### config.mk
export PLATFORM = asap7
export DESIGN_NAME = beat_scheduler_flat
export DESIGN_NICKNAME = d
export VERILOG_FILES = /design/src/rtl/metronome_pkg.sv /design/src/rtl/beat_scheduler_if.sv /design/src/rtl/sync_debounce.sv /design/src/rtl/beat_scheduler.sv /design/src/flat_wrapper.sv
export SDC_FILE = /design/constraint.sdc
export NUM_CORES = 1
export LEC_CHECK = 0
export BUFFER_PORTS_ARGS = -buffer_cell BUFx2_ASAP7_75t_R
export CAP_MARGIN = 40
export CORE_UTILIZATION = 50
export CORNER = TC
export DETAILED_ROUTE_END_ITERATION = 16
export GPL_ROUTABILITY_DRIVEN = 0
export PLACE_DENSITY = 0.69
export SKIP_CTS_REPAIR_TIMING = 1
export SLEW_MARGIN = 30
export SYNTH_ARGS = -nofsm -noshare
export SYNTH_HDL_FRONTEND = slang
export SYNTH_SLANG_ARGS = --single-unit
### constraint.sdc
# times in ps, capacitances in fF
create_clock -name clk_100MHz -period 820 [get_ports clk_100MHz]
set_input_delay 82 -clock clk_100MHz [delete_from_list [all_inputs] [get_ports clk_100MHz]]
set_output_delay 82 -clock clk_100MHz [all_outputs]
set_load 1 [all_outputs]
### src/rtl/metronome_pkg.sv
// metronome_pkg: shared tempo defaults, period/BPM helpers and the beat FSM state type
package metronome_pkg;
  localparam int BPM_MIN_DEF = 60;
  localparam int BPM_STEP_DEF = 15;
  typedef enum logic {STOPPED, RUNNING} state_t;
  function automatic longint period_cycles(input longint clk_hz, input int bpm_min, input int bpm_step, input int sel);
    return (clk_hz * 60) / longint'(bpm_min + bpm_step * sel);
  endfunction
  function automatic logic [8:0] bpm_of(input int bpm_min, input int bpm_step, input logic [3:0] sel);
    return 9'(bpm_min + bpm_step * int'(sel));
  endfunction
endpackage

### src/rtl/beat_scheduler_if.sv
// beat_scheduler_if: control inputs and beat/flash outputs between board, VGA timing and pixel logic
interface beat_scheduler_if #(parameter int IDX_W = 2);
  logic run;
  logic [3:0] sw;
  logic frame_start;
  logic beat_tick;
  logic [IDX_W-1:0] beat_idx;
  logic accent;
  logic flash_on;
  logic flash_vis;
  logic accent_vis;
  logic [8:0] tempo_bpm;
  logic tempo_pending;
  modport master (
    output run, sw, frame_start,
    input beat_tick, beat_idx, accent, flash_on, flash_vis, accent_vis, tempo_bpm, tempo_pending
  );
  modport slave (
    input run, sw, frame_start,
    output beat_tick, beat_idx, accent, flash_on, flash_vis, accent_vis, tempo_bpm, tempo_pending
  );
endinterface

### src/rtl/sync_debounce.sv
// sync_debounce: 2-FF synchronizer with a saturating stability counter on the synchronized value
module sync_debounce #(
  parameter int WIDTH = 4,
  parameter int DEBOUNCE_CYC = 1_000_000
) (
  input  logic             clk,
  input  logic             rst_n,
  input  logic [WIDTH-1:0] d,
  output logic [WIDTH-1:0] q,
  output logic             stable
);
  localparam int CW = $clog2(DEBOUNCE_CYC + 1);
  logic [WIDTH-1:0] s1;
  logic [CW-1:0] cnt;
  assign stable = cnt == CW'(DEBOUNCE_CYC);
  // two-stage synchronizer for the asynchronous input
  always_ff @(posedge clk or negedge rst_n)
    if (!rst_n) {q, s1} <= '0;
    else {q, s1} <= {s1, d};
  // restart the count on the edge where q takes a new value, saturate once stable
  always_ff @(posedge clk or negedge rst_n)
    if (!rst_n) cnt <= '0;
    else cnt <= s1 != q ? '0 : stable ? cnt : cnt + 1'b1;
endmodule

### src/rtl/beat_scheduler.sv
// beat_scheduler: metronome beat timing, tempo selection and frame-aligned flash/accent
module beat_scheduler import metronome_pkg::*; #(
  parameter int CLK_HZ = 100_000_000,
  parameter int BPM_MIN = BPM_MIN_DEF,
  parameter int BPM_STEP = BPM_STEP_DEF,
  parameter int BEATS_PER_BAR = 4,
  parameter int FLASH_MS = 100,
  parameter int DEBOUNCE_CYC = 1_000_000
) (
  input logic clk_100MHz,
  input logic reset,
  beat_scheduler_if.slave bus
);
  localparam longint P0 = period_cycles(CLK_HZ, BPM_MIN, BPM_STEP, 0);
  localparam longint P15 = period_cycles(CLK_HZ, BPM_MIN, BPM_STEP, 15);
  localparam int PW = $clog2(P0);
  localparam longint FLASH_CYC = longint'(CLK_HZ) * FLASH_MS / 1000;
  localparam int FW = $clog2(FLASH_CYC + 1);
  localparam int IW = BEATS_PER_BAR > 1 ? $clog2(BEATS_PER_BAR) : 1;
  state_t state, state_n;
  logic run_s1, run_s, sw_stable, start, stop, wrap, beat_tick_r, acc_r, pending, fvis, avis, flash_on;
  logic [3:0] sw_s, active_sel, pend_sel;
  logic [PW-1:0] phase, period;
  logic [PW-1:0] period_lut [16];
  logic [IW-1:0] idx, idx_nx;
  logic [FW-1:0] flash_cnt;
  for (genvar s = 0; s < 16; s++) begin : g_lut
    localparam longint P = period_cycles(CLK_HZ, BPM_MIN, BPM_STEP, s);
    assign period_lut[s] = PW'(P);
  end
  sync_debounce #(.WIDTH(4), .DEBOUNCE_CYC(DEBOUNCE_CYC)) u_sw (
    .clk(clk_100MHz), .rst_n(reset), .d(bus.sw), .q(sw_s), .stable(sw_stable)
  );
  assign period = period_lut[active_sel];
  assign idx_nx = idx == IW'(BEATS_PER_BAR - 1) ? '0 : idx + 1'b1;
  assign flash_on = flash_cnt != '0;
  // two-stage synchronizer for run
  always_ff @(posedge clk_100MHz or negedge reset)
    if (!reset) {run_s, run_s1} <= '0;
    else {run_s, run_s1} <= {run_s1, bus.run};
  // FSM state register
  always_ff @(posedge clk_100MHz or negedge reset)
    if (!reset) state <= STOPPED;
    else state <= state_n;
  // next state and beat events; stopping takes priority over a wrap
  always_comb begin
    start = state == STOPPED && run_s;
    stop = state == RUNNING && !run_s;
    wrap = state == RUNNING && run_s && phase == period - 1'b1;
    state_n = start ? RUNNING : stop ? STOPPED : state;
  end
  // phase counter, tick pulse, bar index, accent flag and flash window
  always_ff @(posedge clk_100MHz or negedge reset)
    if (!reset) begin
      phase <= '0;
      beat_tick_r <= 1'b0;
      idx <= '0;
      acc_r <= 1'b0;
      flash_cnt <= '0;
    end else begin
      phase <= state_n == RUNNING && !start && !wrap ? phase + 1'b1 : '0;
      beat_tick_r <= start || wrap;
      idx <= start || stop ? '0 : wrap ? idx_nx : idx;
      acc_r <= start ? 1'b1 : wrap ? idx_nx == '0 : stop ? 1'b0 : acc_r;
      flash_cnt <= start || wrap ? FW'(FLASH_CYC) : stop ? '0 : flash_on ? flash_cnt - 1'b1 : flash_cnt;
    end
  // tempo selection: debounced code becomes pending, applied when stopped or at the beat wrap
  always_ff @(posedge clk_100MHz or negedge reset)
    if (!reset) begin
      active_sel <= '0;
      pend_sel <= '0;
      pending <= 1'b0;
    end else if (pending && (state == STOPPED || wrap)) begin
      active_sel <= pend_sel;
      pending <= 1'b0;
    end else if (sw_stable && sw_s != active_sel) begin
      pend_sel <= sw_s;
      pending <= 1'b1;
    end else if (sw_s == active_sel) pending <= 1'b0;
  // pixel-side copies change only at frame start so colours never switch mid-frame
  always_ff @(posedge clk_100MHz or negedge reset)
    if (!reset) {fvis, avis} <= '0;
    else if (bus.frame_start) {fvis, avis} <= {flash_on, acc_r && flash_on};
  // the flash window must end before the fastest beat can restart it
  always_ff @(posedge clk_100MHz)
    assert (FLASH_CYC < P15) else $error("flash window not shorter than fastest beat period");
  assign bus.beat_tick = beat_tick_r;
  assign bus.beat_idx = idx;
  assign bus.accent = acc_r && flash_on;
  assign bus.flash_on = flash_on;
  assign bus.flash_vis = fvis;
  assign bus.accent_vis = avis;
  assign bus.tempo_bpm = bpm_of(BPM_MIN, BPM_STEP, active_sel);
  assign bus.tempo_pending = pending;
endmodule

### src/flat_wrapper.sv
// flat-port wrapper written by rule: the top's interface ports become plain ports
module beat_scheduler_flat import metronome_pkg::*;
#(
  parameter int CLK_HZ = 100_000_000,
  parameter int BPM_MIN = BPM_MIN_DEF,
  parameter int BPM_STEP = BPM_STEP_DEF,
  parameter int BEATS_PER_BAR = 4,
  parameter int FLASH_MS = 100,
  parameter int DEBOUNCE_CYC = 1_000_000
)
  (clk_100MHz, reset, bus_run, bus_sw, bus_frame_start, bus_beat_tick, bus_beat_idx, bus_accent, bus_flash_on, bus_flash_vis, bus_accent_vis, bus_tempo_bpm, bus_tempo_pending);
  beat_scheduler_if #(.IDX_W(2)) bus_i ();
  input logic clk_100MHz;
  input logic reset;
  input wire logic [$bits(bus_i.run)-1:0] bus_run;
  input wire logic [$bits(bus_i.sw)-1:0] bus_sw;
  input wire logic [$bits(bus_i.frame_start)-1:0] bus_frame_start;
  output wire logic [$bits(bus_i.beat_tick)-1:0] bus_beat_tick;
  output wire logic [$bits(bus_i.beat_idx)-1:0] bus_beat_idx;
  output wire logic [$bits(bus_i.accent)-1:0] bus_accent;
  output wire logic [$bits(bus_i.flash_on)-1:0] bus_flash_on;
  output wire logic [$bits(bus_i.flash_vis)-1:0] bus_flash_vis;
  output wire logic [$bits(bus_i.accent_vis)-1:0] bus_accent_vis;
  output wire logic [$bits(bus_i.tempo_bpm)-1:0] bus_tempo_bpm;
  output wire logic [$bits(bus_i.tempo_pending)-1:0] bus_tempo_pending;
  assign bus_i.run = bus_run;
  assign bus_i.sw = bus_sw;
  assign bus_i.frame_start = bus_frame_start;
  assign bus_beat_tick = bus_i.beat_tick;
  assign bus_beat_idx = bus_i.beat_idx;
  assign bus_accent = bus_i.accent;
  assign bus_flash_on = bus_i.flash_on;
  assign bus_flash_vis = bus_i.flash_vis;
  assign bus_accent_vis = bus_i.accent_vis;
  assign bus_tempo_bpm = bus_i.tempo_bpm;
  assign bus_tempo_pending = bus_i.tempo_pending;
  beat_scheduler #(.CLK_HZ(CLK_HZ), .BPM_MIN(BPM_MIN), .BPM_STEP(BPM_STEP), .BEATS_PER_BAR(BEATS_PER_BAR), .FLASH_MS(FLASH_MS), .DEBOUNCE_CYC(DEBOUNCE_CYC)) u_core (.clk_100MHz(clk_100MHz), .reset(reset), .bus(bus_i));
endmodule
### asap7_excerpts/config.mk
# Some lines of asap7/config.mk
# The design's config.mk overrides what is set with ?=.
export DONT_USE_CELLS          = *x1p*_ASAP7* *xp*_ASAP7*
export DONT_USE_CELLS          += SDF* ICG*
export IO_PLACER_H             ?= M4
export IO_PLACER_V             ?= M5
export MIN_ROUTING_LAYER       ?= M2
export MIN_CLK_ROUTING_LAYER   ?= M4
export MAX_ROUTING_LAYER       ?= M7
### asap7_excerpts/tech.lef
# Some lines of asap7/lef/asap7_tech_1x_201209.lef
LAYER M2
  TYPE ROUTING ;
  DIRECTION HORIZONTAL ;
  WIDTH 0.018 ;
  PITCH 0.045 0.036 ;
END M2
LAYER M3
  TYPE ROUTING ;
  DIRECTION VERTICAL ;
  PITCH 0.036 ;
  WIDTH 0.018 ;
END M3
LAYER M4
  TYPE ROUTING ;
  DIRECTION HORIZONTAL ;
  PITCH 0.048 ;
  WIDTH 0.024 ;
END M4
LAYER M5
  TYPE ROUTING ;
  DIRECTION VERTICAL ;
  PITCH 0.048 ;
  WIDTH 0.024 ;
END M5
LAYER M6
  TYPE ROUTING ;
  DIRECTION HORIZONTAL ;
  PITCH 0.064 ;
  WIDTH 0.032 ;
END M6
LAYER M7
  TYPE ROUTING ;
  DIRECTION VERTICAL ;
  PITCH 0.064 ;
  WIDTH 0.032 ;
  TYPE ROUTING ;
  DIRECTION VERTICAL ;
END M7
# Some lines of asap7/lef/asap7sc7p5t_28_R_1x_220121a.lef
SITE asap7sc7p5t
  CLASS CORE ;
  SIZE 0.054 BY 0.270 ;
END asap7sc7p5t
### asap7_excerpts/setRC.tcl
# Some lines of asap7/setRC.tcl
# kohm/um and fF/um, for estimates until the routed wires are extracted.
set_layer_rc -layer M2 -resistance 4.62311E-02 -capacitance 1.84542E-01
set_layer_rc -layer M3 -resistance 3.63251E-02 -capacitance 1.53955E-01
set_layer_rc -layer M4 -resistance 2.03083E-02 -capacitance 1.89434E-01
set_layer_rc -layer M5 -resistance 1.93005E-02 -capacitance 1.71593E-01
set_layer_rc -layer M6 -resistance 1.18619E-02 -capacitance 1.76146E-01
set_layer_rc -layer M7 -resistance 1.25311E-02 -capacitance 1.47030E-01
set_wire_rc -signal -resistance 3.23151E-02 -capacitance 1.73323E-01
set_wire_rc -clock -resistance 5.13971E-02 -capacitance 1.44549E-01
### asap7_excerpts/cells.lib
/* Parts of the Liberty data used for synthesis and timing (excerpt, values as in the source). It
   holds, for a selection of cell families, the type with the most instances after synthesis of the
   first run. Some cells of the worst setup path after synthesis of the first run are included. Some
   of that path's arcs have their delay table, in full. Further tables are examples, with their
   first few index points only. All files have the units and conditions of the first. Everything
   else is left out. */
/* asap7/lib/NLDM/asap7sc7p5t_OA_RVT_TT_nldm_211120.lib.gz */
library (asap7sc7p5t_OA_RVT_TT_nldm_211120) {
  delay_model : table_lookup;
  capacitive_load_unit (1,ff);
  leakage_power_unit : "1pW";
  time_unit : "1ps";
  voltage_unit : "1V";
  input_threshold_pct_fall : 50;
  input_threshold_pct_rise : 50;
  nom_temperature : 25;
  nom_voltage : 0.7;
  output_threshold_pct_fall : 50;
  output_threshold_pct_rise : 50;
  slew_lower_threshold_pct_fall : 10;
  slew_lower_threshold_pct_rise : 10;
  slew_upper_threshold_pct_fall : 90;
  slew_upper_threshold_pct_rise : 90;
  operating_conditions (PVT_0P7V_25C) {
    process : 1;
    temperature : 25;
    voltage : 0.7;
  }
  lu_table_template (delay_template_7x7_x1) {
    variable_1 : input_net_transition;
    variable_2 : total_output_net_capacitance;
  }
  cell (OAI21x1_ASAP7_75t_R) {
    area : 0.11664;
    pin (Y) {
      direction : output;
      function : "(!A1 * !A2) + (!B)";
      timing () {
        related_pin : "A2";
        timing_sense : negative_unate;
        timing_type : combinational;
        cell_rise (delay_template_7x7_x1) {
          index_1 ("5, 10, 20, 40, 80, 160, 320");
          index_2 ("0.72, 1.44, 2.88, 5.76, 11.52, 23.04, 46.08");
          values ( \
            "10.3322, 13.1683, 18.7966, 29.9517, 52.2451, 96.7766, 185.788", \
            "11.6909, 14.5349, 20.1832, 31.3675, 53.6559, 98.1501, 187.188", \
            "14.1583, 17.2087, 22.8561, 34.0502, 56.3046, 100.952, 189.98", \
            "17.7709, 21.4119, 27.9083, 39.3948, 61.8334, 106.403, 195.057", \
            "22.9054, 27.3503, 35.5232, 49.1045, 72.5953, 117.166, 206.036", \
            "29.9966, 36.0839, 46.4939, 63.1631, 91.4179, 138.746, 228.205", \
            "40.5997, 48.6266, 61.9226, 83.4973, 119.041, 175.968, 270.975" \
          );
        }
      }
    }
    pin (A1) {
      direction : input;
      capacitance : 1.1124;
      rise_capacitance : 1.1124;
      fall_capacitance : 1.09705;
    }
    pin (A2) {
      direction : input;
      capacitance : 0.952497;
      rise_capacitance : 0.952497;
      fall_capacitance : 0.952422;
    }
    pin (B) {
      direction : input;
      capacitance : 1.25069;
      rise_capacitance : 1.24855;
      fall_capacitance : 1.25069;
    }
  }
}
/* asap7/lib/NLDM/asap7sc7p5t_SEQ_RVT_TT_nldm_220123.lib */
library (asap7sc7p5t_SEQ_RVT_TT_nldm_220123) {
  power_lut_template (passive_power_template_7x1) {
    variable_1 : input_transition_time;
  }
  cell (DFFASRHQNx1_ASAP7_75t_R) {
    area : 0.37908;
    leakage_power () {
      value : 288.555;
    }
    pin (QN) {
      direction : output;
      function : "IQN";
    }
    pin (CLK) {
      direction : input;
      capacitance : 0.462899;
      rise_capacitance : 0.462899;
      fall_capacitance : 0.461096;
      internal_power () {
        when : "(!D * !RESETN * !SETN * !QN)";
        rise_power (passive_power_template_7x1) {
          index_1 ("5, 10");
          values ( \
            "0.267014, 0.264108" \
          );
        }
      }
    }
    pin (D) {
      direction : input;
      capacitance : 0.561679;
      rise_capacitance : 0.561679;
      fall_capacitance : 0.558755;
    }
    pin (RESETN) {
      direction : input;
      capacitance : 0.73979;
      rise_capacitance : 0.73979;
      fall_capacitance : 0.737324;
    }
    pin (SETN) {
      direction : input;
      capacitance : 1.07945;
      rise_capacitance : 1.07724;
      fall_capacitance : 1.07945;
    }
    ff (IQN,IQNN) {
      clear : "!SETN";
      clocked_on : "CLK";
      next_state : "!D";
      preset : "!RESETN";
    }
  }
}
/* asap7/lib/NLDM/asap7sc7p5t_SIMPLE_RVT_TT_nldm_211120.lib.gz */
library (asap7sc7p5t_SIMPLE_RVT_TT_nldm_211120) {
  lu_table_template (delay_template_7x7_x1) {
    variable_1 : input_net_transition;
    variable_2 : total_output_net_capacitance;
  }
  power_lut_template (power_template_7x7_x1) {
    variable_1 : input_transition_time;
    variable_2 : total_output_net_capacitance;
  }
  cell (AND3x1_ASAP7_75t_R) {
    area : 0.08748;
    leakage_power () {
      value : 100.76;
    }
    pin (Y) {
      direction : output;
      function : "(A * B * C)";
      internal_power () {
        related_pin : "C";
        rise_power (power_template_7x7_x1) {
          index_1 ("5, 10");
          index_2 ("0.72, 1.44, 2.88");
          values ( \
            "0.0961498, 0.100344, 0.104852", \
            "0.092988, 0.09699, 0.101525" \
          );
        }
      }
    }
    pin (A) {
      direction : input;
      capacitance : 0.589755;
      rise_capacitance : 0.589102;
      fall_capacitance : 0.589755;
    }
    pin (B) {
      direction : input;
      capacitance : 0.553015;
      rise_capacitance : 0.553015;
      fall_capacitance : 0.541101;
    }
    pin (C) {
      direction : input;
      capacitance : 0.55229;
      rise_capacitance : 0.55229;
      fall_capacitance : 0.539277;
    }
  }
  cell (NAND2x1_ASAP7_75t_R) {
    area : 0.08748;
    leakage_power () {
      value : 91.2355;
    }
    pin (Y) {
      direction : output;
      function : "(!A) + (!B)";
    }
    pin (A) {
      direction : input;
      capacitance : 0.990183;
      rise_capacitance : 0.990183;
      fall_capacitance : 0.953971;
    }
    pin (B) {
      direction : input;
      capacitance : 0.990331;
      rise_capacitance : 0.988843;
      fall_capacitance : 0.990331;
    }
  }
  cell (OR5x1_ASAP7_75t_R) {
    area : 0.11664;
    pin (Y) {
      direction : output;
      function : "(A) + (B) + (C) + (D) + (E)";
      timing () {
        related_pin : "D";
        timing_sense : positive_unate;
        timing_type : combinational;
        cell_fall (delay_template_7x7_x1) {
          index_1 ("5, 10, 20, 40, 80, 160, 320");
          index_2 ("0.72, 1.44, 2.88, 5.76, 11.52, 23.04, 46.08");
          values ( \
            "44.6908, 49.2115, 56.4954, 68.3549, 88.8618, 127.063, 201.907", \
            "45.8259, 50.3696, 57.6235, 69.4994, 90.048, 128.197, 203.048", \
            "47.8468, 52.3726, 59.6515, 71.5095, 92.0576, 130.219, 205.047", \
            "51.3961, 55.9351, 63.1926, 75.0521, 95.6129, 133.757, 208.621", \
            "56.8545, 61.5112, 68.937, 80.9289, 101.544, 139.736, 214.59", \
            "64.6444, 69.4907, 77.1637, 89.4684, 110.467, 149.096, 224.027", \
            "76.0607, 81.3462, 89.5397, 102.439, 123.923, 162.694, 238.036" \
          );
        }
      }
    }
    pin (A) {
      direction : input;
      capacitance : 0.516661;
      rise_capacitance : 0.516661;
      fall_capacitance : 0.515297;
    }
    pin (B) {
      direction : input;
      capacitance : 0.469667;
      rise_capacitance : 0.458156;
      fall_capacitance : 0.469667;
    }
    pin (C) {
      direction : input;
      capacitance : 0.468006;
      rise_capacitance : 0.456165;
      fall_capacitance : 0.468006;
    }
    pin (D) {
      direction : input;
      capacitance : 0.468636;
      rise_capacitance : 0.457041;
      fall_capacitance : 0.468636;
    }
    pin (E) {
      direction : input;
      capacitance : 0.505944;
      rise_capacitance : 0.493509;
      fall_capacitance : 0.505944;
    }
  }
}
---- Word-level counts from Yosys, hierarchy flattened ----
Memories as Yosys holds them, arrays and structs flattened.
Index checks and enable logic that the tools add are counted.
W data, S select, Z words.
word-level totals
  input port bits ......................... 8
  register bits ........................... 97
  memories kept ........................... 1
  bits in read-only memories .............. 432
  logic and storage cells ................. 76
  output and inout port bits .............. 17
operators by class
  bitwise logic cells ..................... 3
  order comparisons ....................... 1
  eq/ne operators ......................... 7
  reduce and logical (&&, ||, !) cells .... 22
  $add $sub $neg .......................... 6
  muxes and demuxes ....................... 19
  $mul .................................... 1
memory list
  memory           depth  bits a word  read ports  clocked after Yosys merged registers in  wr ports  RTL line              text
  (no name shown)  16     27           1           0                                        0         beat_scheduler.sv:34  assign period = period_lut[active_sel];
operator list
  cell                     count
  $mux W27                 3
  $mux W24                 3
  $mux W20                 2
  $add A27 B1 Y27 const B  1
  $eq A27 B27 Y1           1
  $sub A27 B1 Y27 const B  1
  $reduce_bool A24 Y1      1
  $sub A24 B1 Y24 const B  1
  $add A20 B1 Y20 const B  1
  $eq A20 B20 Y1 const B   1
  $add A7 B9 Y9 const A    1
  $logic_and A1 B1 Y1      9
  $reduce_bool A3 Y1       3
  $mul A4 B4 Y8 const A    1
  $mux W1                  8
  $ne A4 B4 Y1             2
  $mux W2                  3
  $ge A5 B5 Y1 const B     1
  $not A4 Y5               1
  $eq A4 B4 Y1             1
  $logic_not A1 Y1         3
  $logic_or A1 B1 Y1       3
  $add A2 B1 Y2 const B    1
  $eq A2 B2 Y1 const B     1
  5 further kinds          6

---- Longest topological paths before layout ----
Gate-level depths: netlist of the first run.
  depth after elaboration ................. 11
  depth in mapped cells ................... 12
  mapped depth without buffers ............ 10

---- By module ----
From an unflattened synthesis of the first run, not the netlist that was laid out.
second synthesis, totals
  cell total of the unflattened synthesis .. 757
  area, all modules ....................... 102.512 sq um
modules (own cells, without submodules)
  module          times used  cells each  area each (sq um)  sequential area each (sq um)
  beat_scheduler  1           637         83.339             26.157
  sync_debounce   1           120         19.173             10.614

---- Worst setup path after synthesis of the first run ----
Ideal clock, no wire load.
  kind .................................... reg2reg
  start point ............................. register u_core.phase[0]
  end point ............................... register u_core.phase[26]
  arrival ................................. 463.4 ps
  clock period less this slack ............ 483.4 ps
  library setup time ...................... 20.0 ps
  slack ................................... 336.6 ps
  buffers on the path ..................... 2
  required time ........................... 800.0 ps
  stages on the path, launching flop included .. 12
  path through ............................ DFFASRHQNx1 BUFx3 OR5x1 OR5x1 BUFx3 OR4x1 OR3x1 OR3x1 OR3x1 OR2x2 OAI21x1 AND3x2
on the way
  word-level cells in the longest chain between the ends .. 5
  elaborated cells between the ends (all ways) .. 6
  those cells by class .................... add/sub (1); eq/ne (1); mux (1); reduce/logical (3)
RTL lines
  element                                                  RTL line              text
  from (decl)                                              beat_scheduler.sv:23  logic [PW-1:0] phase, period;
  from (signal assigned)                                   beat_scheduler.sv:61  phase <= state_n == RUNNING && !start && !wrap ? phase + 1'b1 : '0;
  branches (longest 4 deep; another with $add A27 B1 Y27)  --
  $mux W27 *                                               beat_scheduler.sv:61
Every way passes the cells marked *.
A chain may end at the register's enable or synchronous reset.

---- Worst setup path after layout of the first run ----
  start point ............................. register u_core.active_sel[2]
  end point ............................... register u_core.pend_sel[3]
on the way
  word-level cells in the longest chain between the ends .. 11
  elaborated cells between the ends (all ways) .. 13
  those cells by class .................... add/sub (1); eq/ne (2); mux (2); bitwise (2); reduce/logical (5); memory (1)
RTL lines
  element                                      RTL line              text
  from (decl)                                  beat_scheduler.sv:22  logic [3:0] sw_s, active_sel, pend_sel;
  from (signal assigned)                       beat_scheduler.sv:74  active_sel <= pend_sel;
  $not A4 Y5 (not written as such)             beat_scheduler.sv:34
  $mem_v2 Z16 W27                              --
  $mux W27 (not written as such) (2 in a row)  beat_scheduler.sv:34
  $sub A27 B1 Y27                              beat_scheduler.sv:49  wrap = state == RUNNING && run_s && phase == period - 1'b1;
  $eq A27 B27 Y1                               beat_scheduler.sv:49
  $logic_and A1 B1 Y1                          beat_scheduler.sv:49
  $logic_or A1 B1 Y1                           beat_scheduler.sv:73  end else if (pending && (state == STOPPED || wrap)) begin
  $logic_and A1 B1 Y1                          beat_scheduler.sv:73
  $not A1 Y1 (no line)                         --
  $reduce_and A2 Y1 (no line) *                --
  to (signal assigned)                         beat_scheduler.sv:77  pend_sel <= sw_s;
  to (decl)                                    beat_scheduler.sv:22
Every way passes the cells marked *; elsewhere a longest branch is shown, timed or not. The select of a mux whose other input is x is not followed.

---- The excerpt's cells in the synthesized netlist of the first run ----
instances and area
  cell type                      count  area of all instances (sq um)
  DFFASRHQNx1                    97     36.771
  AND3x1                         65     5.686
  NAND2x1                        53     4.636
  OAI21x1                        18     2.100
  OR5x1                          4      0.467
  types not in the excerpt (30)  436    41.466
  all cells                      673    91.125

---- Worst setup path after synthesis of the first run, arc by arc ----
Ideal clock, no wire load.
launch
  kind .................................... reg2reg
  clock arrival at the launching flip-flop .. 0.0 ps
arcs
  cell type    timing arc  edge in and out  slew at the input (ps)  fanout  load (fF)  cell delay (ps)
  DFFASRHQNx1  CLK->QN     rise->fall       0.0                     1       0.63       49.9
  BUFx3        A->Y        fall->fall       20.4                    8       5.59       27.9
  OR5x1        D->Y        fall->fall       17.2                    5       3.52       61.7
  OR5x1        E->Y        fall->fall       35.8                    1       0.63       50.4
  BUFx3        A->Y        fall->fall       15.7                    7       4.62       24.9
  OR4x1        C->Y        fall->fall       15.1                    6       3.68       51.8
  OR3x1        C->Y        fall->fall       34.0                    4       2.60       42.2
  OR3x1        C->Y        fall->fall       24.9                    4       2.88       41.6
  OR3x1        C->Y        fall->fall       26.7                    3       2.05       38.5
  OR2x2        B->Y        fall->fall       21.3                    5       3.96       33.3
  OAI21x1      A2->Y       fall->rise       19.9                    1       0.55       13.4
  AND3x2       B->Y        rise->rise       16.0                    1       0.56       27.9
at the end point
  arrival ................................. 463.4 ps
  required time ........................... 800.0 ps
  slack ................................... 336.6 ps

==> flow_metrics.tcl, run 1 <==
set metrics [dict create \
    areaGrowthSynthToFinish_pct 9.504 \
    yosys_register_bits 97 \
    post-synth-top-area-fraction_pct 40.35 \
    num_rows 49 \
    worstReg2RegStart "u_core.active_sel[2]$_DFFE_PN0P_" \
    setup_repair_after_global_routing_missed_its_margin "no" \
    cap_violations 0 \
    detail_route.wirelength.m2_um 658 \
    final_net_count 775 \
    route.m3.wl_um 881 \
    ant_nets 0 \
    share_of_cells_above_drive_strength_1_pct 28.11 \
    final-setup-viol-count 0 \
    static-leakage-power_nw 79.47 \
    min_period_over_period_pct 76.63 \
    synth_top_cells_by_count "DFFASRHQNx1_ASAP7_75t_R, AND3x1_ASAP7_75t_R, NAND2x1_ASAP7_75t_R" \
    arrival_ps 692 \
    diode_count 0 \
    m4WireLength_um 137 \
    grt-ovfl-total 0 \
    worst-slew-pin-transition_ps 203.5 \
    netlist-cell-type-count 35 \
    post_detailed_route_via_to_cell_ratio 7.525 \
    cp-end-kind "flop" \
    clkSinkCount 97 \
    layoutNonFillerInstCount 870 \
    top_area_cells_in_the_synthesized_netlist "DFFASRHQNx1_ASAP7_75t_R, AND3x1_ASAP7_75t_R, NAND2x1_ASAP7_75t_R, OA21x2_ASAP7_75t_R, AND2x2_ASAP7_75t_R" \
    worst-r2r-setup-slack_ps 192 \
    hp-class "input pin to flop" \
    grt_pass1_wl_um 2790 \
    timing.final.hold_violations 0 \
    buffer_ports.inserted 24 \
    grt_pass1_vias 5873 \
    crit_fanout 24 \
    wirelength_um 1707 \
    syn-instance-count 673 \
    synth_async_sr_flop_share_pct 100.0 \
    die-height_um 15.50 \
    critical_path_required_ps 884 \
    via_count 6547 \
    ys_warn_count 1 \
    clk_transition_reported_paths_ps 32 \
    placeableCoreArea_um2 177.9 \
    routedWlPerCell_um 1.962 \
    max_freq_mhz 1591 \
    crit_path_frequent_cell "AO32x1_ASAP7_75t_R" \
    pin_count_of_the_biggest_net_entering_global_routing 44 \
    crit_chain "INVx1 > MAJx2 > AO32x1 > AO221x1 > AND5x1 > AND4x1 > AO32x1 > NOR3x1 > OA21x2" \
    drt_first_iter_violations 156 \
    totalNegativeSetupSlack_ps 0 \
    worst_hold_path.num_cells 1 \
    critical_path.startpoint_type "flop" \
    crit_slowest_cell "DFFASRHQNx1_ASAP7_75t_R" \
    synthFlopType "DFFASRHQNx1_ASAP7_75t_R" \
    dp_hpwl_um 1200 \
    hold_path_end "u_core.run_s1$_DFF_PN0_" \
    r2r-end "u_core.pend_sel[3]$_DFFE_PN0P_" \
    logic_depth_of_the_worst_register_to_register_path 9 \
    dieArea_um2 240.3 \
    most_numerous_cell_in_the_yosys_netlist "DFFASRHQNx1_ASAP7_75t_R" \
    num_cts_buffers 9 \
    final.min_clock_period_ps 628.4 \
    synth-seq-area-share_pct 40.35 \
    place.detailed.instances 854 \
    clock_tree_from_tritoncts "built" \
    maximum_vdd_drop_v 0.0008026 \
    status "finished clean" \
    syn_area_um2 91.13 \
    slew_viol_final 0 \
    cts.path.max_buffers 2 \
    clock_tree.root_cell "BUFx4_ASAP7_75t_R" \
    groute.usage.overall_pct 8.649 \
    critPathKind "flop to flop" \
    p_per_area_nw_per_um2 2192 \
    timing.slew.headroom_pct 36.41 \
    final.setup_skew_ps 5.611 \
    die-width_um 15.50 \
    clk-insertion-delay-late_ps 69 \
    cts_htree_levels 3 \
    ioPinCount 25 \
    detail_route.drc_violations 0 \
    origin_of_the_worst_min_delay_path "bus_run" \
    detailedRoute.firstPassIterationCount 4 \
    timing.critical_path.slowest_cell_delay_ps 132 \
    avgSynthCellArea_um2 0.1354 \
    critPathBufInv 1 \
    synthDominantAreaCellType "DFFASRHQNx1_ASAP7_75t_R" \
    timing.critical_path.max_delay_family "compound AO/OA/AOI/OAI gates" \
    start_util_pct 51.23 \
]
## where the power goes
group	switching, mW	internal (mW)	total [mW]
sequential	0.00693	0.0936	0.101
combinational	0.0179	0.0182	0.0361
clock	0.0525	0.0295	0.0820
total	0.0774	0.141	0.219
## state kept, by name (all words and copies together) (netlist names)
register and flops:
u_core.acc_r 1, u_core.active_sel 4, u_core.bus.accent_vis 1, u_core.bus.beat_idx 2, u_core.bus.beat_tick 1, u_core.bus.flash_vis 1, u_core.bus.tempo_pending 1, u_core.flash_cnt 24
u_core.pend_sel 4, u_core.phase 27, u_core.run_s 1, u_core.run_s1 1, u_core.state 1, u_core.u_sw.cnt 20, u_core.u_sw.q 4, u_core.u_sw.s1 4
## cell type report
cell class | count | area, um2
clock buffers | 11 | 1.166
clock inverters | 5 | 0.7727
fillers | 948 | 78.11
inverters | 52 | 2.289
multi-input cells | 477 | 48.61
flip-flops and latches | 97 | 36.77
well taps | 98 | 2.858
tie cells | 97 | 4.243
repair buffers | 33 | 3.076
## worst max path at each step
stage / from / end / depth (start not counted)
2_1_floorplan: u_core.phase[0]$_DFF_PN0_ / u_core.phase[26]$_DFF_PN0_ / 11
3_3_place_gp: u_core.active_sel[2]$_DFFE_PN0P_ / u_core.phase[26]$_DFF_PN0_ / 8
3_5_place_dp: u_core.active_sel[2]$_DFFE_PN0P_ / u_core.pend_sel[0]$_DFFE_PN0P_ / 9
4_1_cts: u_core.active_sel[2]$_DFFE_PN0P_ / u_core.pend_sel[1]$_DFFE_PN0P_ / 9
5_1_grt: u_core.active_sel[2]$_DFFE_PN0P_ / u_core.pend_sel[3]$_DFFE_PN0P_ / 9
6_report: u_core.active_sel[2]$_DFFE_PN0P_ / u_core.pend_sel[3]$_DFFE_PN0P_ / 9
## through the flow
stage	setup WS [ps]	power [mW]	util (%)	area [um2]	hold WS, ps
after floorplan	336.6	0.1319	-	95.32	46.63
after global placement	196.8	0.1375	54.51	96.97	46.76
after detailed placement	204.2	0.1395	55.00	97.85	47.22
after CTS	201.1	0.2193	56.09	99.79	7.377
after global routing	174.3	0.2264	56.09	99.79	2.691
final	191.6	0.2187	56.09	99.79	8.523
## logic make-up (layout without fill, tap and decap cells)
family / Yosys count / in the layout / synth area share [%]
flops: 97 / 97 / 40.35
xor+xnor: 32 / 32 / 5.632
other cells: 1 / 97 / 0.04800
simple gates: 280 / 280 / 27.79
compound gates: 163 / 163 / 19.63
fa+ha+maj: 2 / 2 / 0.2880
buf+inv: 98 / 101 / 6.256
## layer usage
layer | share of wire [%] | track usage [%] | vias to the layer above
M6 | 0 | 0 | 0
M1 | - | - | 2430
M3 | 52 | 17.95 | 376
M7 | 0 | 0 | -
M2 | 39 | 20.22 | 3704
M4 | 8.0 | 1.834 | 37
M5 | 1.7 | 2.041 | 0
## placed cells by master, fill, tap and decap left out, types with 4 or more instances in the layout
cell type,count
DFFASRHQNx1_ASAP7_75t_R,97
TIEHIx1_ASAP7_75t_R,97
AND3x1_ASAP7_75t_R,65
NAND2x1_ASAP7_75t_R,53
INVx1_ASAP7_75t_R,51
AND2x2_ASAP7_75t_R,47
OA21x2_ASAP7_75t_R,45
AO21x1_ASAP7_75t_R,42
OR3x1_ASAP7_75t_R,31
NOR2x1_ASAP7_75t_R,24
BUFx2_ASAP7_75t_R,24
XNOR2x2_ASAP7_75t_R,23
OR2x2_ASAP7_75t_R,21
OAI21x1_ASAP7_75t_R,18
OA211x2_ASAP7_75t_R,15
AND4x1_ASAP7_75t_R,13
OR4x1_ASAP7_75t_R,10
AND5x1_ASAP7_75t_R,10
AOI21x1_ASAP7_75t_R,9
AO32x1_ASAP7_75t_R,9
XOR2x2_ASAP7_75t_R,9
BUFx4_ASAP7_75t_R,9
AO22x1_ASAP7_75t_R,8
BUFx3_ASAP7_75t_R,6
AO221x1_ASAP7_75t_R,5
OR5x1_ASAP7_75t_R,4
AOI22x1_ASAP7_75t_R,4
No activity file was read; power rests on OpenSTA's default activity.
==> inputs of run 2 (changes only) <==
--- a/config.mk
+++ b/config.mk
@@ -11,7 +11,7 @@
 export CORNER = TC
 export DETAILED_ROUTE_END_ITERATION = 16
 export GPL_ROUTABILITY_DRIVEN = 0
-export PLACE_DENSITY = 0.69
+export PLACE_DENSITY = 0.71
 export SKIP_CTS_REPAIR_TIMING = 1
 export SLEW_MARGIN = 30
 export SYNTH_ARGS = -nofsm -noshare
==> constraint.sdc (replaced) <==
# times in ps, capacitances in fF
create_clock -name clk_100MHz -period 570 [get_ports clk_100MHz]
set_input_delay 57 -clock clk_100MHz [delete_from_list [all_inputs] [get_ports clk_100MHz]]
set_output_delay 57 -clock clk_100MHz [all_outputs]
set_load 1 [all_outputs]
==> run 2 against run 1 <==
  * Flip-flop and latch count unchanged
  * Sequential share of layout area decreased by 0.48 points
  * Wire length decreased by 2.8%
  * Critical endpoint is now bus_flash_on
  * Power increased by 45%
  * Critical path type is now flop to output port
  * Clock skew increased by 0.24 ps
  * Largest cell class unchanged
  * Combinational power increased by 43%
  * Via count decreased by 0.82%
==> flow_metrics.tcl, run 2 (synthesized netlist as in run 1, its figures left out) <==
set metrics [dict create \
    max_freq_mhz 1889 \
    timing.final.hold_violations 0 \
    setup_repair_after_global_routing_missed_its_margin "no" \
    critical_path.startpoint_type "flop" \
    regArea_um2 36.77 \
    critical_path_cell_count 7 \
    grt_use_m3_pct 16.91 \
    grt_pass1_vias 5836 \
    crit_fanout 10 \
    final-setup-viol-count 0 \
    fin_util_pct 56.84 \
    p_int_mw 0.2042 \
    top_regs "u_core.phase: 27 flops, u_core.flash_cnt: 24 flops, u_core.u_sw.cnt: 20 flops" \
    via_count 6493 \
    dieArea_um2 240.3 \
    share_of_cells_above_drive_strength_1_pct 29.48 \
    fill_cells 915 \
    diode_count 0 \
    layoutNonFillerInstCount 885 \
    largest_register_ff_count 27 \
    min_period_over_period_pct 92.87 \
    critPathBufInv 2 \
    power_switching_share_pct 35.62 \
    static-leakage-power_nw 81.19 \
    cts.path.max_buffers 2 \
    p_switching_mw 0.1130 \
    origin_of_the_worst_min_delay_path "bus_frame_start" \
    pin_count_of_the_biggest_net_entering_global_routing 54 \
    detail_route.drc_violations 0 \
    die-height_um 15.50 \
    logic_depth_of_the_worst_register_to_register_path 10 \
    grt-ovfl-total 0 \
    critical_path_required_ps 513 \
    endpoint "bus_flash_on" \
    clk-insertion-delay-late_ps 69 \
    critPathKind "flop to output port" \
    crit_slowest_cell "DFFASRHQNx1_ASAP7_75t_R" \
    clock_tree.root_cell "BUFx4_ASAP7_75t_R" \
    slew_viol_final 0 \
    start_util_pct 51.23 \
    timing.slew.headroom_pct 45.44 \
    num_cts_buffers 9 \
    worst-r2r-setup-slack_ps 41 \
    placeableCoreArea_um2 177.9 \
    final.min_clock_period_ps 529.3 \
    crit_chain "AND5x1 > AND4x1 > AND5x1 > AND3x1 > AND3x1 > INVx2 > BUFx2" \
    top_register "u_core.phase" \
    placement.setup.worst_slack_ps 54.22 \
    status "finished clean" \
    worst-slew-pin-transition_ps 174.6 \
    place.detailed.instances 859 \
    finalWorstSetupSlack_ps 40.67 \
    grt-busiest-layer "M2" \
    final_net_count 790 \
    crit_start "u_core.flash_cnt[2]$_DFFE_PN0P_" \
    totalNegativeSetupSlack_ps 0 \
    grt_m2_usage_pct 20.16 \
    dp_hpwl_um 1171 \
    r2r-end "u_core.pend_sel[2]$_DFFE_PN0P_" \
    clk_transition_reported_paths_ps 33 \
    sequentialPowerShare_pct 45.4 \
    detailedRoute.firstPassIterationCount 4 \
    power.clock.fraction_pct 38.3 \
    final.setup_skew_ps 5.848 \
    buffer_ports.inserted 24 \
    maximum_vdd_drop_v 0.001631 \
    timing.critical_path.max_delay_family "simple AND/OR/NAND/NOR gates" \
    clock_tree_from_tritoncts "built" \
    drt_first_iter_violations 163 \
    wirelength_um 1660 \
    routedWlPerCell_um 1.876 \
    worstReg2RegStart "u_core.active_sel[0]$_DFFE_PN0P_" \
    ant_nets 0 \
    cap_violations 0 \
    multi_input_area_um2 48.61 \
    ioPinCount 25 \
    timing.critical_path.slowest_cell_delay_ps 73 \
    areaGrowthSynthToFinish_pct 10.96 \
    hp-class "input pin to flop" \
    m4_usage_pct 1.818 \
    groute.usage.overall_pct 8.445 \
    num_rows 49 \
    cp-end-kind "output port" \
    arrival_ps 472 \
    cts_htree_levels 3 \
    post_detailed_route_via_to_cell_ratio 7.337 \
    clkSinkCount 97 \
    p_per_area_nw_per_um2 3138 \
    most-common-layout-cells "DFFASRHQNx1_ASAP7_75t_R, TIEHIx1_ASAP7_75t_R, AND3x1_ASAP7_75t_R, NAND2x1_ASAP7_75t_R, INVx1_ASAP7_75t_R" \
    die-width_um 15.50 \
    portion_of_total_power_attributed_to_combinational_logic_pct 16.3 \
    grt_pass1_wl_um 2726 \
]
run 2: worst reg2reg max path, delay by kind of cell, from the launching register on:
kind	cells	stage delay (ps)
simple gates	5	222
compound gates	4	187
flops	1	64
buf+inv	1	51
run 2: worst min-delay path by stage:
stage,end,slack (ps),cells past startpoint
finish,u_core.bus.accent_vis$_DFFE_PN0P_,11,2
global route,u_core.bus.accent_vis$_DFFE_PN0P_,6,2
CTS,u_core.run_s1$_DFF_PN0_,-19,1
detailed placement,u_core.run_s$_DFF_PN0_,48,1
global placement,u_core.run_s$_DFF_PN0_,48,1
floorplan,u_core.acc_r$_DFFE_PN0P_,36,0
run 2: cell type report:
| type | instances | share of cell area [%] |
|---|---|---|
| timing repair buffer | 48 | 3.850 |
| clock buffer | 10 | 1.110 |
| multi-input combinational | 477 | 48.08 |
| clock inverter | 6 | 1.312 |
| tie | 97 | 4.196 |
| inverter | 52 | 2.264 |
| sequential | 97 | 36.37 |
| tap | 98 | 2.826 |
run 2: per-layer routing:
metal / vias up / routed length, um
M7: - / 0
M6: 0 / 0
M5: 0 / 40
M4: 33 / 139
M3: 361 / 843
M2: 3639 / 637
M1: 2460 / -
run 2: metrics by stage:
step / hold slack (ps) / power (mW) / instance area (um2)
final: 10.76 / 0.3173 / 101.1
after global routing: 5.581 / 0.3291 / 101.1
after CTS: -19.13 / 0.3186 / 100.4
after detailed placement: 48.01 / 0.1989 / 97.93
after global placement: 47.70 / 0.1979 / 97.93
after floorplan: 35.84 / 0.1897 / 95.32
run 2: power groups by stage:
stage | Sequential, mW | Clock, mW | Combinational, mW
after floorplan | 0.147 | 0 | 0.0426
after global placement | 0.148 | 0 | 0.0496
after detailed placement | 0.149 | 0 | 0.0502
after CTS | 0.144 | 0.124 | 0.0505
after global routing | 0.145 | 0.129 | 0.0547
final | 0.144 | 0.121 | 0.0518
==> inputs of run 3 (changes only) <==
--- a/config.mk
+++ b/config.mk
@@ -16,4 +16,6 @@
 export SLEW_MARGIN = 30
 export SYNTH_ARGS = -nofsm -noshare
 export SYNTH_HDL_FRONTEND = slang
+export SYNTH_HIERARCHICAL = 1
+export SYNTH_MINIMUM_KEEP_SIZE = 0
 export SYNTH_SLANG_ARGS = --single-unit
==> run 3 against run 2 <==
  * Synthesized cell count grew 12%
  * Clock-buffer cell count shrank 1
  * First-iteration DRC count grew 77%
  * Die area grew 11%
  * Wire length grew 26%
  * Combinational power grew 18%
  * Sequential share of layout area shrank 3.6 points
==> flow_metrics.tcl, run 3 <==
set metrics [dict create \
    status "finished clean" \
    crit_fanout 44 \
    critPathKind "flop to flop" \
    ys_warn_count 34 \
    dieArea_um2 266.3 \
    synthFlopType "DFFASRHQNx1_ASAP7_75t_R" \
    finalWorstSetupSlack_ps 62.20 \
    areaGrowthSynthToFinish_pct 9.344 \
    largest_register_ff_count 27 \
    top_register "u_core/phase" \
    share_of_cells_above_drive_strength_1_pct 28.64 \
    clkSinkCount 97 \
    ioPinCount 25 \
    top_regs "u_core/phase: 27 flops, u_core/flash_cnt: 24 flops, u_core/u_sw/cnt: 20 flops" \
    via_count 7676 \
    clock_tree.root_cell "BUFx4_ASAP7_75t_R" \
    avgSynthCellArea_um2 0.1354 \
    synth-seq-area-share_pct 35.87 \
    syn-instance-count 757 \
    endpoint "u_core/phase[5]$_DFF_PN0_" \
    main_combinational_cell_family_by_area_after_synthesis "simple AND/OR/NAND/NOR gates" \
    fill_cells 1027 \
    synthXorXnorAreaFrac_pct 5.959 \
    syn_area_um2 102.5 \
    place_area_um2 108.6 \
    drt_first_iter_violations 288 \
    cts.path.max_buffers 2 \
    fin_worst_hold_slack_ps 8.723 \
    post_detailed_route_via_to_cell_ratio 7.971 \
    start_util_pct 51.22 \
    synth-adder-area-share_pct 0 \
    worstReg2RegStart "u_core/active_sel[3]$_DFFE_PN0P_" \
    crit_chain "INVx1 > OA211x2 > OA211x2 > AO21x1 > OR5x1 > OR4x1 > OA21x2 > AND2x2" \
    final.min_clock_period_ps 507.8 \
    num_cts_buffers 9 \
    timing.slew.headroom_pct 46.65 \
    critical_path_required_ps 635 \
    arrival_ps 572 \
    detail_route.drc_violations 0 \
    cap_violations 0 \
    clock_tree_from_tritoncts "built" \
    clk-insertion-delay-late_ps 71 \
    multi_input_area_um2 58.36 \
    detailedRoute.firstPassIterationCount 4 \
    crit_path_frequent_cell "OA211x2_ASAP7_75t_R" \
    dp_hpwl_um 1473 \
    crit_start "u_core/active_sel[3]$_DFFE_PN0P_" \
    groute.usage.overall_pct 9.563 \
    p_per_area_nw_per_um2 2968 \
    grt_pass1_wl_um 3331 \
    cts_htree_levels 3 \
    synth_top_cells_by_count "DFFASRHQNx1_ASAP7_75t_R, INVx1_ASAP7_75t_R, NAND2x1_ASAP7_75t_R" \
    wirelength_um 2097 \
    maximum_vdd_drop_v 0.002237 \
    hp-class "input pin to asynchronous set/reset pin" \
    synth-compound-area-share_pct 24.24 \
    synthDominantAreaCellType "DFFASRHQNx1_ASAP7_75t_R" \
    crit_slowest_cell "OA21x2_ASAP7_75t_R" \
    max_freq_mhz 1969 \
    place.detailed.instances 935 \
    post-synth-top-area-fraction_pct 35.87 \
    placement.setup.worst_slack_ps 80.28 \
    grt_pass1_vias 6592 \
    routedWlPerCell_um 2.178 \
    totalNegativeSetupSlack_ps 0 \
    final_design_area_no_fill_um2 112.1 \
    yosys_register_bits 97 \
    buffer_ports.inserted 24 \
    netlist-cell-type-count 41 \
    logic_depth_of_the_worst_register_to_register_path 8 \
    layoutNonFillerInstCount 963 \
    ant_nets 0 \
    fin_util_pct 56.00 \
    most-common-layout-cells "DFFASRHQNx1_ASAP7_75t_R, TIEHIx1_ASAP7_75t_R, INVx1_ASAP7_75t_R, NAND2x1_ASAP7_75t_R, AND3x1_ASAP7_75t_R" \
    setup_repair_after_global_routing_missed_its_margin "no" \
    worst-slew-pin-transition_ps 170.7 \
    most_numerous_cell_in_the_yosys_netlist "DFFASRHQNx1_ASAP7_75t_R" \
    synth_async_sr_flop_share_pct 100.0 \
    grt-ovfl-total 0 \
    num_rows 52 \
    die-width_um 16.32 \
    final_net_count 862 \
    static-leakage-power_nw 89.93 \
    diode_count 0 \
    fin_total_pwr_mw 0.3327 \
    slew_viol_final 0 \
    regArea_um2 36.77 \
    worst-r2r-setup-slack_ps 62 \
    critical_path.startpoint_type "flop" \
    cp-end-kind "flop" \
    top_area_cells_in_the_synthesized_netlist "DFFASRHQNx1_ASAP7_75t_R, XNOR2x2_ASAP7_75t_R, NAND2x1_ASAP7_75t_R, AND3x1_ASAP7_75t_R, OA21x2_ASAP7_75t_R" \
    timing.final.hold_violations 0 \
    placeableCoreArea_um2 200.2 \
    final-setup-viol-count 0 \
    synthSimpleGateAreaFrac_pct 26.74 \
    r2r-end "u_core/phase[5]$_DFF_PN0_" \
    final.setup_skew_ps 6.477 \
    pin_count_of_the_biggest_net_entering_global_routing 53 \
    min_period_over_period_pct 89.09 \
    die-height_um 16.32 \
    clk_transition_reported_paths_ps 34 \
    timing.critical_path.slowest_cell_delay_ps 81 \
]
[run 3: cell types whose count changed after synthesis, moves of 10 or more]
cell / change
AO221x1_ASAP7_75t_R: +10
AND4x1_ASAP7_75t_R: +10
INVx1_ASAP7_75t_R: +10
BUFx3_ASAP7_75t_R: +15
[run 3: logic make-up after synthesis]
group                     count (synthesis)
DFF                                      97
AOI/OAI and AO/OA                       208
xor gates and xnor gates                 38
and+or+nand+nor                         293
other                                     2
buffers and inverters                   119
[run 3: cell type report]
| cell class | count | share of cell area [%] |
|---|---|---|
| Inverter | 61 | 2.380 |
| Timing Repair Buffer | 49 | 3.941 |
| Multi-Input combinational cell | 539 | 52.07 |
| Tap cell | 104 | 2.706 |
| Clock inverter | 7 | 1.496 |
| Clock buffer | 9 | 0.8195 |
| Sequential cell | 97 | 32.80 |
| Tie cell | 97 | 3.785 |
[run 3: power breakdown]
part / total (mW) / switching [mW] / leakage (nW) / internal (mW)
sequential: 0.147 / 0.0101 / 14.7 / 0.137
clock: 0.125 / 0.0851 / 2.32 / 0.0395
combinational: 0.0612 / 0.0282 / 72.9 / 0.0329
[run 3: worst min-delay path by stage]
stage                                  startpoint                               to  depth (start not counted)
after floorplan                             reset         u_core/acc_r$_DFFE_PN0P_                          0
after global placement    u_core/run_s1$_DFF_PN0_           u_core/run_s$_DFF_PN0_                          1
after detailed placement  u_core/run_s1$_DFF_PN0_           u_core/run_s$_DFF_PN0_                          1
after CTS                                   reset  u_core/u_sw/cnt[18]$_DFFE_PN0P_                          1
after global routing                        reset  u_core/u_sw/cnt[19]$_DFFE_PN0P_                          3
final                                       reset  u_core/u_sw/cnt[19]$_DFFE_PN0P_                          3
[run 3: critical path: cells and delay by family, from the launching register on]
family	cells	cell delay, ps
buffers and inverters	1	66
DFF	1	68
AOI/OAI and AO/OA	4	219
and+or+nand+nor	3	135
[run 3: routing by layer]
layer / global-route usage (%) / up-vias / wire (um)
M1: - / 2808 / -
M6: 0.07153 / 0 / 1
M2: 23.90 / 4289 / 798
M5: 1.462 / 2 / 24
M7: 0 / - / 0
M3: 19.08 / 546 / 1049
M4: 2.105 / 31 / 223
